--- src/rtl/osc_freq_meter_pkg.sv ---
// ============================================================================
// Module   : osc_meas_pkg
// Brief    : Shared state encoding and sizing helper for the oscillator meter.
// Revision : 1.0 - initial release
// ============================================================================
`default_nettype none

package osc_meas_pkg;

  typedef enum logic [1:0] {
    IDLE   = 2'd0,
    SETTLE = 2'd1,
    GATE   = 2'd2,
    HOLD   = 2'd3
  } osc_meas_state_t;

  function automatic int gate_cnt_w(input int gate_cycles);
    return $clog2(gate_cycles + 1);
  endfunction

endpackage

`default_nettype wire

--- src/rtl/osc_freq_meter_if.sv ---
// ============================================================================
// Module   : osc_freq_meter_if
// Brief    : Control and result handshake bundle between controller and meter.
// Revision : 1.0 - initial release
// ============================================================================
`default_nettype none

interface osc_freq_meter_if #(
  parameter int CNT_W = 16
);

  logic             start;
  logic             continuous;
  logic             busy;
  logic             meas_valid;
  logic             meas_ready;
  logic [CNT_W-1:0] meas_count;
  logic             meas_overflow;

  modport master (
    output start, continuous, meas_ready,
    input  busy, meas_valid, meas_count, meas_overflow
  );

  modport slave (
    input  start, continuous, meas_ready,
    output busy, meas_valid, meas_count, meas_overflow
  );

endinterface

`default_nettype wire

--- src/rtl/osc_edge_sync.sv ---
// ============================================================================
// Module   : osc_edge_sync
// Brief    : Synchronises an asynchronous oscillator input and flags rising edges.
// Revision : 1.0 - initial release
// ============================================================================
`default_nettype none

module osc_edge_sync #(
  parameter int SYNC_STAGES = 2
) (
  input  logic clk,
  input  logic rst,
  input  logic osc_i,
  output logic rise_o
);

  logic [SYNC_STAGES-1:0] sync_q;
  logic                   hist_q;

  always_ff @(posedge clk) begin
    if (rst) begin
      sync_q <= '0;
      hist_q <= 1'b0;
    end else begin
      sync_q <= {sync_q[SYNC_STAGES-2:0], osc_i};
      hist_q <= sync_q[SYNC_STAGES-1];
    end
  end

  assign rise_o = sync_q[SYNC_STAGES-1] & ~hist_q;

endmodule

`default_nettype wire

--- src/rtl/osc_freq_meter.sv ---
// ============================================================================
// Module   : osc_freq_meter
// Brief    : Counts oscillator rising edges over a fixed reference-clock gate.
// Revision : 1.0 - initial release
// ============================================================================
`default_nettype none

module osc_freq_meter
  import osc_meas_pkg::*;
#(
  parameter int GATE_CYCLES = 1000,
  parameter int CNT_W       = 16,
  parameter int SYNC_STAGES = 2
) (
  input  logic             clk,
  input  logic             rst,
  input  logic             osc_in_i,
  osc_freq_meter_if.slave  meas_if
);

  localparam int               TMR_MAX = (GATE_CYCLES > SYNC_STAGES) ? GATE_CYCLES : SYNC_STAGES;
  localparam int               TMR_W   = gate_cnt_w(TMR_MAX);
  localparam logic [CNT_W-1:0] CNT_MAX = '1;

  osc_meas_state_t  state_q;
  logic [TMR_W-1:0] tmr_q;
  logic [CNT_W-1:0] cnt_q, cnt_d;
  logic             ovf_q, ovf_d;
  logic             busy_q;
  logic             valid_q;
  logic             rise;

  osc_edge_sync #(
    .SYNC_STAGES (SYNC_STAGES)
  ) u_edge_sync (
    .clk    (clk),
    .rst    (rst),
    .osc_i  (osc_in_i),
    .rise_o (rise)
  );

  // Saturating increment; a rise seen at full scale only marks overflow.
  always_comb begin
    cnt_d = cnt_q;
    ovf_d = ovf_q;
    if (state_q == GATE && rise) begin
      if (cnt_q == CNT_MAX) ovf_d = 1'b1;
      else                  cnt_d = cnt_q + 1'b1;
    end
  end

  always_ff @(posedge clk) begin
    if (rst) begin
      state_q <= IDLE;
      tmr_q   <= '0;
      cnt_q   <= '0;
      ovf_q   <= 1'b0;
      busy_q  <= 1'b0;
      valid_q <= 1'b0;
    end else begin
      cnt_q <= cnt_d;
      ovf_q <= ovf_d;
      case (state_q)
        IDLE: begin
          if (meas_if.start || meas_if.continuous) begin
            state_q <= SETTLE;
            busy_q  <= 1'b1;
            tmr_q   <= TMR_W'(SYNC_STAGES);
            cnt_q   <= '0;
            ovf_q   <= 1'b0;
          end
        end
        SETTLE: begin
          if (tmr_q == '0) begin
            state_q <= GATE;
            tmr_q   <= TMR_W'(GATE_CYCLES - 1);
          end else begin
            tmr_q <= tmr_q - 1'b1;
          end
        end
        GATE: begin
          if (tmr_q == '0) begin
            state_q <= HOLD;
            valid_q <= 1'b1;
          end else begin
            tmr_q <= tmr_q - 1'b1;
          end
        end
        HOLD: begin
          if (meas_if.meas_ready) begin
            valid_q <= 1'b0;
            if (meas_if.continuous) begin
              state_q <= SETTLE;
              tmr_q   <= TMR_W'(SYNC_STAGES);
              cnt_q   <= '0;
              ovf_q   <= 1'b0;
            end else begin
              state_q <= IDLE;
              busy_q  <= 1'b0;
            end
          end
        end
        default: begin
          state_q <= IDLE;
          busy_q  <= 1'b0;
          valid_q <= 1'b0;
        end
      endcase
    end
  end

  assign meas_if.busy          = busy_q;
  assign meas_if.meas_valid    = valid_q;
  assign meas_if.meas_count    = cnt_q;
  assign meas_if.meas_overflow = ovf_q;

endmodule

`default_nettype wire
--- src/flat_wrapper.sv ---
// flat-port wrapper written by rule: the top's interface ports become plain ports
module osc_freq_meter_flat import osc_meas_pkg::*;
#(
  parameter int GATE_CYCLES = 1000,
  parameter int CNT_W       = 16,
  parameter int SYNC_STAGES = 2
)
  (clk, rst, osc_in_i, meas_if_start, meas_if_continuous, meas_if_meas_ready, meas_if_busy, meas_if_meas_valid, meas_if_meas_count, meas_if_meas_overflow);
  osc_freq_meter_if #(.CNT_W(CNT_W)) meas_if_i ();
  input  logic clk;
  input  logic rst;
  input  logic osc_in_i;
  input wire logic [$bits(meas_if_i.start)-1:0] meas_if_start;
  input wire logic [$bits(meas_if_i.continuous)-1:0] meas_if_continuous;
  input wire logic [$bits(meas_if_i.meas_ready)-1:0] meas_if_meas_ready;
  output wire logic [$bits(meas_if_i.busy)-1:0] meas_if_busy;
  output wire logic [$bits(meas_if_i.meas_valid)-1:0] meas_if_meas_valid;
  output wire logic [$bits(meas_if_i.meas_count)-1:0] meas_if_meas_count;
  output wire logic [$bits(meas_if_i.meas_overflow)-1:0] meas_if_meas_overflow;
  assign meas_if_i.start = meas_if_start;
  assign meas_if_i.continuous = meas_if_continuous;
  assign meas_if_i.meas_ready = meas_if_meas_ready;
  assign meas_if_busy = meas_if_i.busy;
  assign meas_if_meas_valid = meas_if_i.meas_valid;
  assign meas_if_meas_count = meas_if_i.meas_count;
  assign meas_if_meas_overflow = meas_if_i.meas_overflow;
  osc_freq_meter #(.GATE_CYCLES(GATE_CYCLES), .CNT_W(CNT_W), .SYNC_STAGES(SYNC_STAGES)) u_core (.clk(clk), .rst(rst), .osc_in_i(osc_in_i), .meas_if(meas_if_i));
endmodule
--- config.mk ---
export PLATFORM = ihp-sg13g2
export DESIGN_NAME = osc_freq_meter_flat
export DESIGN_NICKNAME = d
export VERILOG_FILES = /design/src/rtl/osc_freq_meter_pkg.sv /design/src/rtl/osc_freq_meter_if.sv /design/src/rtl/osc_edge_sync.sv /design/src/rtl/osc_freq_meter.sv /design/src/flat_wrapper.sv
export SDC_FILE = /design/constraint.sdc
export NUM_CORES = 1
export LEC_CHECK = 0
export BUFFER_PORTS_ARGS = -buffer_cell sg13g2_buf_4
export CORE_ASPECT_RATIO = 1.2
export CORE_MARGIN = 30
export CORE_UTILIZATION = 29
export CTS_BUF_LIST = sg13g2_buf_8
export CTS_CLUSTER_SIZE = 5
export DETAILED_ROUTE_END_ITERATION = 12
export SETUP_SLACK_MARGIN = 0.1
export SLEW_MARGIN = 20
export SYNTH_ARGS = -nofsm -noshare
export SYNTH_HDL_FRONTEND = slang
export SYNTH_HIERARCHICAL = 1
export SYNTH_SLANG_ARGS = --single-unit
--- constraint.sdc ---
create_clock -name clk -period 3.5 [get_ports clk]
set_input_delay 0.7 -clock clk [delete_from_list [all_inputs] [get_ports clk]]
set_output_delay 0.7 -clock clk [all_outputs]
set_load 0.01 [all_outputs]
==> results.toml, run 1 <==
[place]
post-dp-hpwl_um = 4570
dpl_cell_area_um2 = 3930
port_buffers = 24
finalWeightedCongestion = 0.513
dp.cells = 264

[grt]
grt_pass1_vias = 1562
grt_antenna_before_repair = 0
grt_pass1_wl_um = 9320
grt_usage = 0.0292
grt_max_degree = 9
overflow = 0

[synth]
muxShareOfSynthArea = 0.0212
synthCells = 208
ys_types = 36
synth_xor_area_frac = 0.0212
ys.flop_type = "dfrbpq_1"
synth_compound_area_frac = 0.138
synth_comb_area_leader = "simple AND/OR/NAND/NOR gates"
synth_simple_gate_area_frac = 0.282
ys_seq_area_frac = 0.487
syn_area_per_cell_um2 = 16.5
syn_area_um2 = 3420
ys_warn_count = 5
synth-seq-cells = 34

[sta]
fanout_violations = 0
hold-worst-slack_ps = 256
rsz0062_at_grt = "no"
fin_crit_sh = 0.480
finalWorstPathRequiredPeriod_ps = 1680
worst_pin_slew_ps = 465
skew_ps = 2.36
setup_viol = 0
finalHoldViolCount = 0
slew_headroom = 0.814
drv_slew = 0
tns_ps = 0
fmax_mhz = 596

[critical_path]
cp-start-kind = "flop"
path_max_fanout = 8
crit_type = "flop to flop"
crit_required_ps = 3550
crit_arrival_ps = 1720
end_kind = "flop"

[flow_run]
max-cap-violations = 0

[cts]
post-cts-setup-buffers = 0
clk_pin_slew_worst_paths_ps = 30
clk_path_buf_depth = 2
clock_latency_ps = 170
cts_resized = 0
postCtsHoldBufs = 0
root_buffer = "buf_8"
clock_sinks = 34
cts_max_level = 3
numCtsBuffers = 9
cts_tree = "built"

[cells_and_area]
final_area_um2 = 4180
final_cells = 279
nets = 281
layout_common_cells = "dfrbpq_1 (34), tiehi (34), a21oi_1 (27), buf_4 (24)"
syn_to_final_growth_pct = 22.1
diodes = 0
drive_above_1_share = 0.154

[die]
start_util = 0.295
placementRows = 31
die_h_um = 179
io_pins = 25
fp.dieW_um = 159
taps = 0
die_area_um2 = 28500
core_area_um2 = 11600

[drt]
vias = 1578
ant_nets = 0
drt_wl_total_um = 6000
drt_iter0_drc = 76
routedWlPerCell_um = 21.5
remaining_drc_errors = 0
drtPass1Iterations = 4
via_per_inst = 5.66

[pwr]
leakagePower_nw = 479
ir_worst_vdd_mv = 2.94
p_per_area_nw_per_um2 = 304

[min_path]
hold_class = "flop to flop"

[outcome]
status = "completed"
cell families after synthesis:
group,Yosys count
AND/OR/NAND/NOR,100
AO/OA/AOI/OAI,49
XOR/XNOR,5
flip-flops,34
other,2
buffers and inverters,14
multiplexers,4
metrics by stage:
stage | setup slack, ps | total power (W) | utilization
global route | 1720 | 0.00133 | 0.361
detailed placement | 1680 | 0.000967 | 0.339
global placement | 1720 | 0.000962 | 0.339
finish | 1820 | 0.00127 | 0.361
floorplan | 1980 | 0.000914 | -
CTS | 1820 | 0.00128 | 0.361
report_power, final:
group | total [W] | switching, W | internal, W
registers | 0.000646 | 0.0000403 | 0.000605
clock network | 0.000305 | 0.000111 | 0.000193
logic | 0.000320 | 0.000190 | 0.000130
total | 0.00127 | 0.000341 | 0.000929
layer usage:
layer / vias to the layer above / wire length [um] / track usage
Metal4: 0 / 25 / 0
Metal1: 866 / - / -
Metal3: 8 / 2700 / 0.0486
Metal2: 704 / 3280 / 0.0710
Metal5: - / 0 / 0
worst paths after layout:
kind	depth (start not counted)	startpoint	slack, ps	endpoint
worst min-delay path	1	u_core/u_edge_sync/sync_q[0]	260	u_core/u_edge_sync/sync_q[1]
worst max register to register	6	u_core/state_q[1]	1820	u_core/meas_if.meas_count[3]
worst max-delay path	6	u_core/state_q[1]	1820	u_core/meas_if.meas_count[3]
worst min register to register	1	u_core/u_edge_sync/sync_q[0]	260	u_core/u_edge_sync/sync_q[1]
critical path, stage by stage (launching register included):
cell	delay, ps
dfrbpq_1	210
nor2b_2	220
nand4_1	450
or4_1	350
buf_1	150
o21ai_1	60
nor2b_1	100
state kept, by name, summed over array words and instances, names as in the netlist:
| name | flops |
|---|---|
| u_core/tmr_q | 10 |
| u_core/meas_if.busy | 1 |
| u_core/meas_if.meas_count | 16 |
| u_core/u_edge_sync/hist_q | 1 |
| u_core/meas_if.meas_overflow | 1 |
| u_core/u_edge_sync/sync_q | 2 |
| u_core/meas_if.meas_valid | 1 |
| u_core/state_q | 2 |
cells in the mapped netlist (4+ instances only):
library cell / n / area, um2
o21ai_1: 15 / 136
nor2_1: 18 / 131
nand3_1: 5 / 45.4
or4_1: 4 / 58.1
a21oi_1: 27 / 245
nor2b_1: 8 / 72.6
nand4_1: 5 / 54.4
xnor2_1: 4 / 58.1
nand2_1: 18 / 131
nand2b_1: 8 / 72.6
mux2_1: 4 / 72.6
nor3_1: 11 / 99.8
dfrbpq_1: 34 / 1670
inv_1: 7 / 38.1
buf_4: 4 / 58.1
cell type report:
class                           count  area [um2]
Fill cell                         765        7410
Sequential cell                    34        1670
Multi-Input combinational cell    158        1580
Timing Repair Buffer               31         399
Tie cell                           34         247
Clock buffer                        9         212
Inverter                            7        38.1
Clock inverter                      6        32.7
Note: power is estimated with default switching activity, not from simulation.
==> run 2, diff against run 1 <==
- clock period: 3.5 -> 1.4 ns (I/O delays scaled with it)
==> run 2 against run 1 <==
Effect of this change: maximum frequency increased by 39%; total power increased to 2.6 times the previous value; utilization increased by 0.83 points; clock-buffer cell count stayed put; critical path depth decreased by 1; die area stayed put.
==> results.toml, run 2 (same netlist as run 1, synthesis figures left out) <==
[die]
die_area_um2 = 28500
start_util = 0.295
die_h_um = 179
fp.dieW_um = 159
placementRows = 31
io_pins = 25
taps = 0
core_area_um2 = 11600

[cells_and_area]
filler_cell_count = 751
diodes = 0
layout_common_cells = "dfrbpq_1 (34), tiehi (34), a21oi_1 (27), buf_4 (24)"
largest_reg_flops = 16
syn_to_final_growth_pct = 24.9
multi_input_area_um2 = 1580
nets = 293
utilization = 0.369
drive_above_1_share = 0.165
ff_latch_area_um2 = 1670

[cts]
root_buffer = "buf_8"
cts_max_level = 3
numCtsBuffers = 9
clk_pin_slew_worst_paths_ps = 30
clock_sinks = 34
cts_tree = "built"
clock_latency_ps = 170
postCtsHoldBufs = 0
clk_path_buf_depth = 2

[drt]
remaining_drc_errors = 0
drt_wl_total_um = 6300
via_per_inst = 5.64
ant_nets = 0
drt-metal2-wl_um = 3290
routedWlPerCell_um = 21.7
dr_wl_metal3_um = 2850
vias = 1640
drtPass1Iterations = 4
drt_iter0_drc = 97
wl_metal4_um = 163

[grt]
grt_pass1_wl_um = 9670
grt_usage = 0.0305
overflow = 0
grt_pass1_vias = 1547
grt_max_degree = 9
grt_antenna_before_repair = 0

[min_path]
hold_depth = 2
hold_path.startpoint = "rst"
min_to = "u_core/tmr_q[3]"
hold_class = "input port to flop"

[sta]
hold-worst-slack_ps = 248
tns_ps = 0
skew_ps = 2.61
finalHoldViolCount = 0
fanout_violations = 0
slew_headroom = 0.887
fin_crit_sh = 0.863
setup_viol = 0
drv_slew = 0
fmax_mhz = 827
worst_pin_slew_ps = 284
finalWorstPathRequiredPeriod_ps = 1210
rsz0062_at_grt = "no"

[critical_path]
reg2regPathDepth = 5
path_max_fanout = 5
crit_required_ps = 1440
crit_arrival_ps = 1250
crit_type = "flop to flop"
regToRegStartpoint = "u_core/state_q[0]"
end_kind = "flop"
cp-start-kind = "flop"
r2r_end = "u_core/meas_if.meas_count[7]"
reg2reg_slack_ps = 190

[pwr]
p_per_area_nw_per_um2 = 758
fin_total_pwr_w = 0.00324
ir_worst_vdd_mv = 7.66
leakagePower_nw = 476

[place]
finalWeightedCongestion = 0.515
post-dp-hpwl_um = 4890
port_buffers = 24

[outcome]
status = "completed"

[flow_run]
max-cap-violations = 0
==> run 2: per-stage QoR <==
stage,setup WS [ps],std cells,area [um2]
2_1_floorplan,222,240,3650
3_5_place_dp,141,275,4010
3_3_place_gp,166,275,4010
6_report,191,291,4270
4_1_cts,127,290,4260
5_1_grt,115,291,4270
==> run 2: critical path, stage by stage (launching register included) <==
cell      delay [ps]
dfrbpq_1         220
nor2b_2           80
nand4_1          250
or4_1            320
buf_1            120
a21oi_1           80
==> run 2: per-layer routing <==
| layer | up-vias | share of wire | global-route usage |
|---|---|---|---|
| Metal1 | 888 | - | - |
| Metal2 | 712 | 0.52 | 0.0778 |
| Metal3 | 40 | 0.45 | 0.0480 |
| Metal4 | 0 | 0.026 | 0 |
| Metal5 | - | 0 | 0 |
==> run 2: power breakdown <==
part | internal [W] | switching (W) | total [W]
Sequential | 0.00151 | 0.000102 | 0.00161
Combinational | 0.000367 | 0.000488 | 0.000855
Clock | 0.000484 | 0.000287 | 0.000771
Total | 0.00236 | 0.000877 | 0.00324
==> run 2: how the worst max path moves through the flow <==
stage / from / to / slack [ps] / cells past startpoint
after floorplan: u_core/state_q[0] / u_core/meas_if.meas_count[3] / 220 / 8
after global placement: u_core/state_q[1] / u_core/meas_if.meas_count[12] / 170 / 7
after detailed placement: u_core/state_q[1] / u_core/meas_if.meas_count[0] / 140 / 7
after CTS: u_core/state_q[1] / u_core/meas_if.meas_count[0] / 130 / 7
after global routing: u_core/state_q[0] / u_core/meas_if.meas_count[7] / 110 / 5
final: u_core/state_q[0] / u_core/meas_if.meas_count[7] / 190 / 5
==> run 2: final cells by class <==
type / instances / area share
clock inverter: 6 / 0.00764
inverter: 7 / 0.00891
clock buffer: 9 / 0.0497
sequential: 34 / 0.390
multi-input combinational: 158 / 0.371
timing repair buffer: 43 / 0.116
tie: 34 / 0.0577
==> run 2: repair_timing <==
action	in CTS	in global routing
endpoints found under the hold margin	0	0
setup endpoints to repair	0	22
gates resized for setup	0	5
setup buffers	0	1
==> run 3, diff against run 2 <==
- REMOVE_ABC_BUFFERS: unset -> 1
==> run 3 against run 2 <==
Effect of this change: first-iteration DRC count fell by 5.2%; global-route usage is 0.073 points lower; clock skew increased by 1.5 ps; critical path depth rose by 2; sequential power barely moved; cell area increased by 1.4%; maximum frequency shrank 0.71%; highest routed layer unchanged.
==> results.toml, run 3 (same netlist as run 1, synthesis figures left out) <==
[outcome]
status = "completed"

[cells_and_area]
largest_reg_flops = 16
ff_latch_area_um2 = 1670
nets = 295
layout_common_cells = "dfrbpq_1 (34), tiehi (34), a21oi_1 (27), buf_4 (24)"
utilization = 0.374
syn_to_final_growth_pct = 26.7
drive_above_1_share = 0.181
multi_input_area_um2 = 1600
filler_cell_count = 782
diodes = 0
final_cells = 293

[cts]
clock_latency_ps = 170
root_buffer = "buf_8"
numCtsBuffers = 9
clock_sinks = 34
cts_max_level = 3
clk_path_buf_depth = 2
clk_pin_slew_worst_paths_ps = 30
cts_tree = "built"

[critical_path]
crit_end = "u_core/meas_if.meas_count[0]"
slowest_delay_ps = 260
cp-start-kind = "flop"
crit_top_cell = "o21ai_1"
crit_arrival_ps = 1260
end_kind = "flop"
crit_required_ps = 1440
reg2reg_slack_ps = 180
reg2regPathDepth = 7
r2r_end = "u_core/meas_if.meas_count[0]"
regToRegStartpoint = "u_core/state_q[1]"
startpoint = "u_core/state_q[1]"
path_max_fanout = 8
cp_cell_sequence = "buf_1, or4_2, o21ai_1, o21ai_1, buf_8, buf_2, nor3_1"
slowest_stage = "or4_2"
crit_type = "flop to flop"

[drt]
via_per_inst = 5.46
dr_wl_metal3_um = 2650
drt_wl_total_um = 6060
remaining_drc_errors = 0
ant_nets = 0
drt_iter0_drc = 92
drtPass1Iterations = 4
routedWlPerCell_um = 20.7
drt-metal2-wl_um = 3320
wl_metal4_um = 89
vias = 1600

[grt]
grt_pass1_wl_um = 9570
grt_antenna_before_repair = 0
grt_max_degree = 9
grt_usage = 0.0298
grt_pass1_vias = 1596
overflow = 0

[pwr]
fin_total_pwr_w = 0.00328
leakagePower_nw = 467
ir_worst_vdd_mv = 3.74
p_per_area_nw_per_um2 = 756

[min_path]
hold_class = "flop to flop"

[place]
dp.cells = 273
pre_cts_ws_ps = 118
finalWeightedCongestion = 0.506
post-dp-hpwl_um = 4520
port_buffers = 24

[die]
die_h_um = 179
io_pins = 25
fp.dieW_um = 159
taps = 0
placementRows = 31
start_util = 0.295
die_area_um2 = 28500
core_area_um2 = 11600

[sta]
slew_headroom = 0.902
worst_pin_slew_ps = 246
fmax_mhz = 821
hold-worst-slack_ps = 257
setup_ws_ps = 183
fin_crit_sh = 0.870
finalWorstPathRequiredPeriod_ps = 1220
fanout_violations = 0
setup_viol = 0
finalHoldViolCount = 0
drv_slew = 0
rsz0062_at_grt = "yes"
skew_ps = 4.12

[flow_run]
max-cap-violations = 0
==> run 3: cell count changes in the layout (fill, tap and decap cells not counted) <==
cell,delta
buf_8,+2
and4_1,-1
and4_2,+1
buf_1,-1
buf_2,+1
nor4_1,-1
nor4_2,+1
==> run 3: power by group <==
group / switching, W / internal [W] / total [W]
logic: 0.000489 / 0.000402 / 0.000891
clock network: 0.000284 / 0.000484 / 0.000768
registers: 0.000105 / 0.00151 / 0.00162
==> run 3: critical path, delay by kind of cell, from the launching register on <==
family                 cells  cell delay (ps)
buffers and inverters      3              350
AO/OA/AOI/OAI              2              180
flip-flops                 1              200
AND/OR/NAND/NOR            2              360
==> run 3: layout make-up <==
| class | instances | area share |
|---|---|---|
| sequential | 34 | 0.384 |
| multi-input combinational | 158 | 0.368 |
| timing repair buffer | 45 | 0.126 |
| tie | 34 | 0.0569 |
| clock buffer | 9 | 0.0490 |
| inverter | 7 | 0.00879 |
| clock inverter | 6 | 0.00753 |
==> run 3: stage by stage <==
stage / TNS (ps) / instance area, um2
6_report: 0 / 4340
5_1_grt: 0 / 4340
4_1_cts: 0 / 4270
3_5_place_dp: 0 / 4020
3_3_place_gp: 0 / 4020
2_1_floorplan: -71.2 / 3530
==> run 3: how the worst min path moves through the flow <==
| stage | start | end | slack [ps] | depth (start not counted) |
|---|---|---|---|---|
| after detailed placement | u_core/u_edge_sync/sync_q[0] | u_core/u_edge_sync/sync_q[1] | 250 | 1 |
| after CTS | osc_in_i | u_core/u_edge_sync/sync_q[0] | 250 | 2 |
| after global routing | osc_in_i | u_core/u_edge_sync/sync_q[0] | 240 | 2 |
| after floorplan | u_core/u_edge_sync/sync_q[0] | u_core/u_edge_sync/sync_q[1] | 240 | 1 |
| final | u_core/u_edge_sync/sync_q[0] | u_core/u_edge_sync/sync_q[1] | 260 | 1 |
| after global placement | u_core/u_edge_sync/sync_q[0] | u_core/u_edge_sync/sync_q[1] | 250 | 1 |
==> run 3: routing by layer <==
metal	global-route usage	vias to the layer above	share of wire
Metal5	0	-	0
Metal4	0	0	0.015
Metal3	0.0477	20	0.44
Metal2	0.0749	688	0.55
Metal1	-	892	-
==> run 3: timing repair <==
action                     4_1_cts  5_1_grt
gates resized for setup          0        5
setup endpoints to repair        0       22
setup buffers                    0        5
hold buffers                     0        0
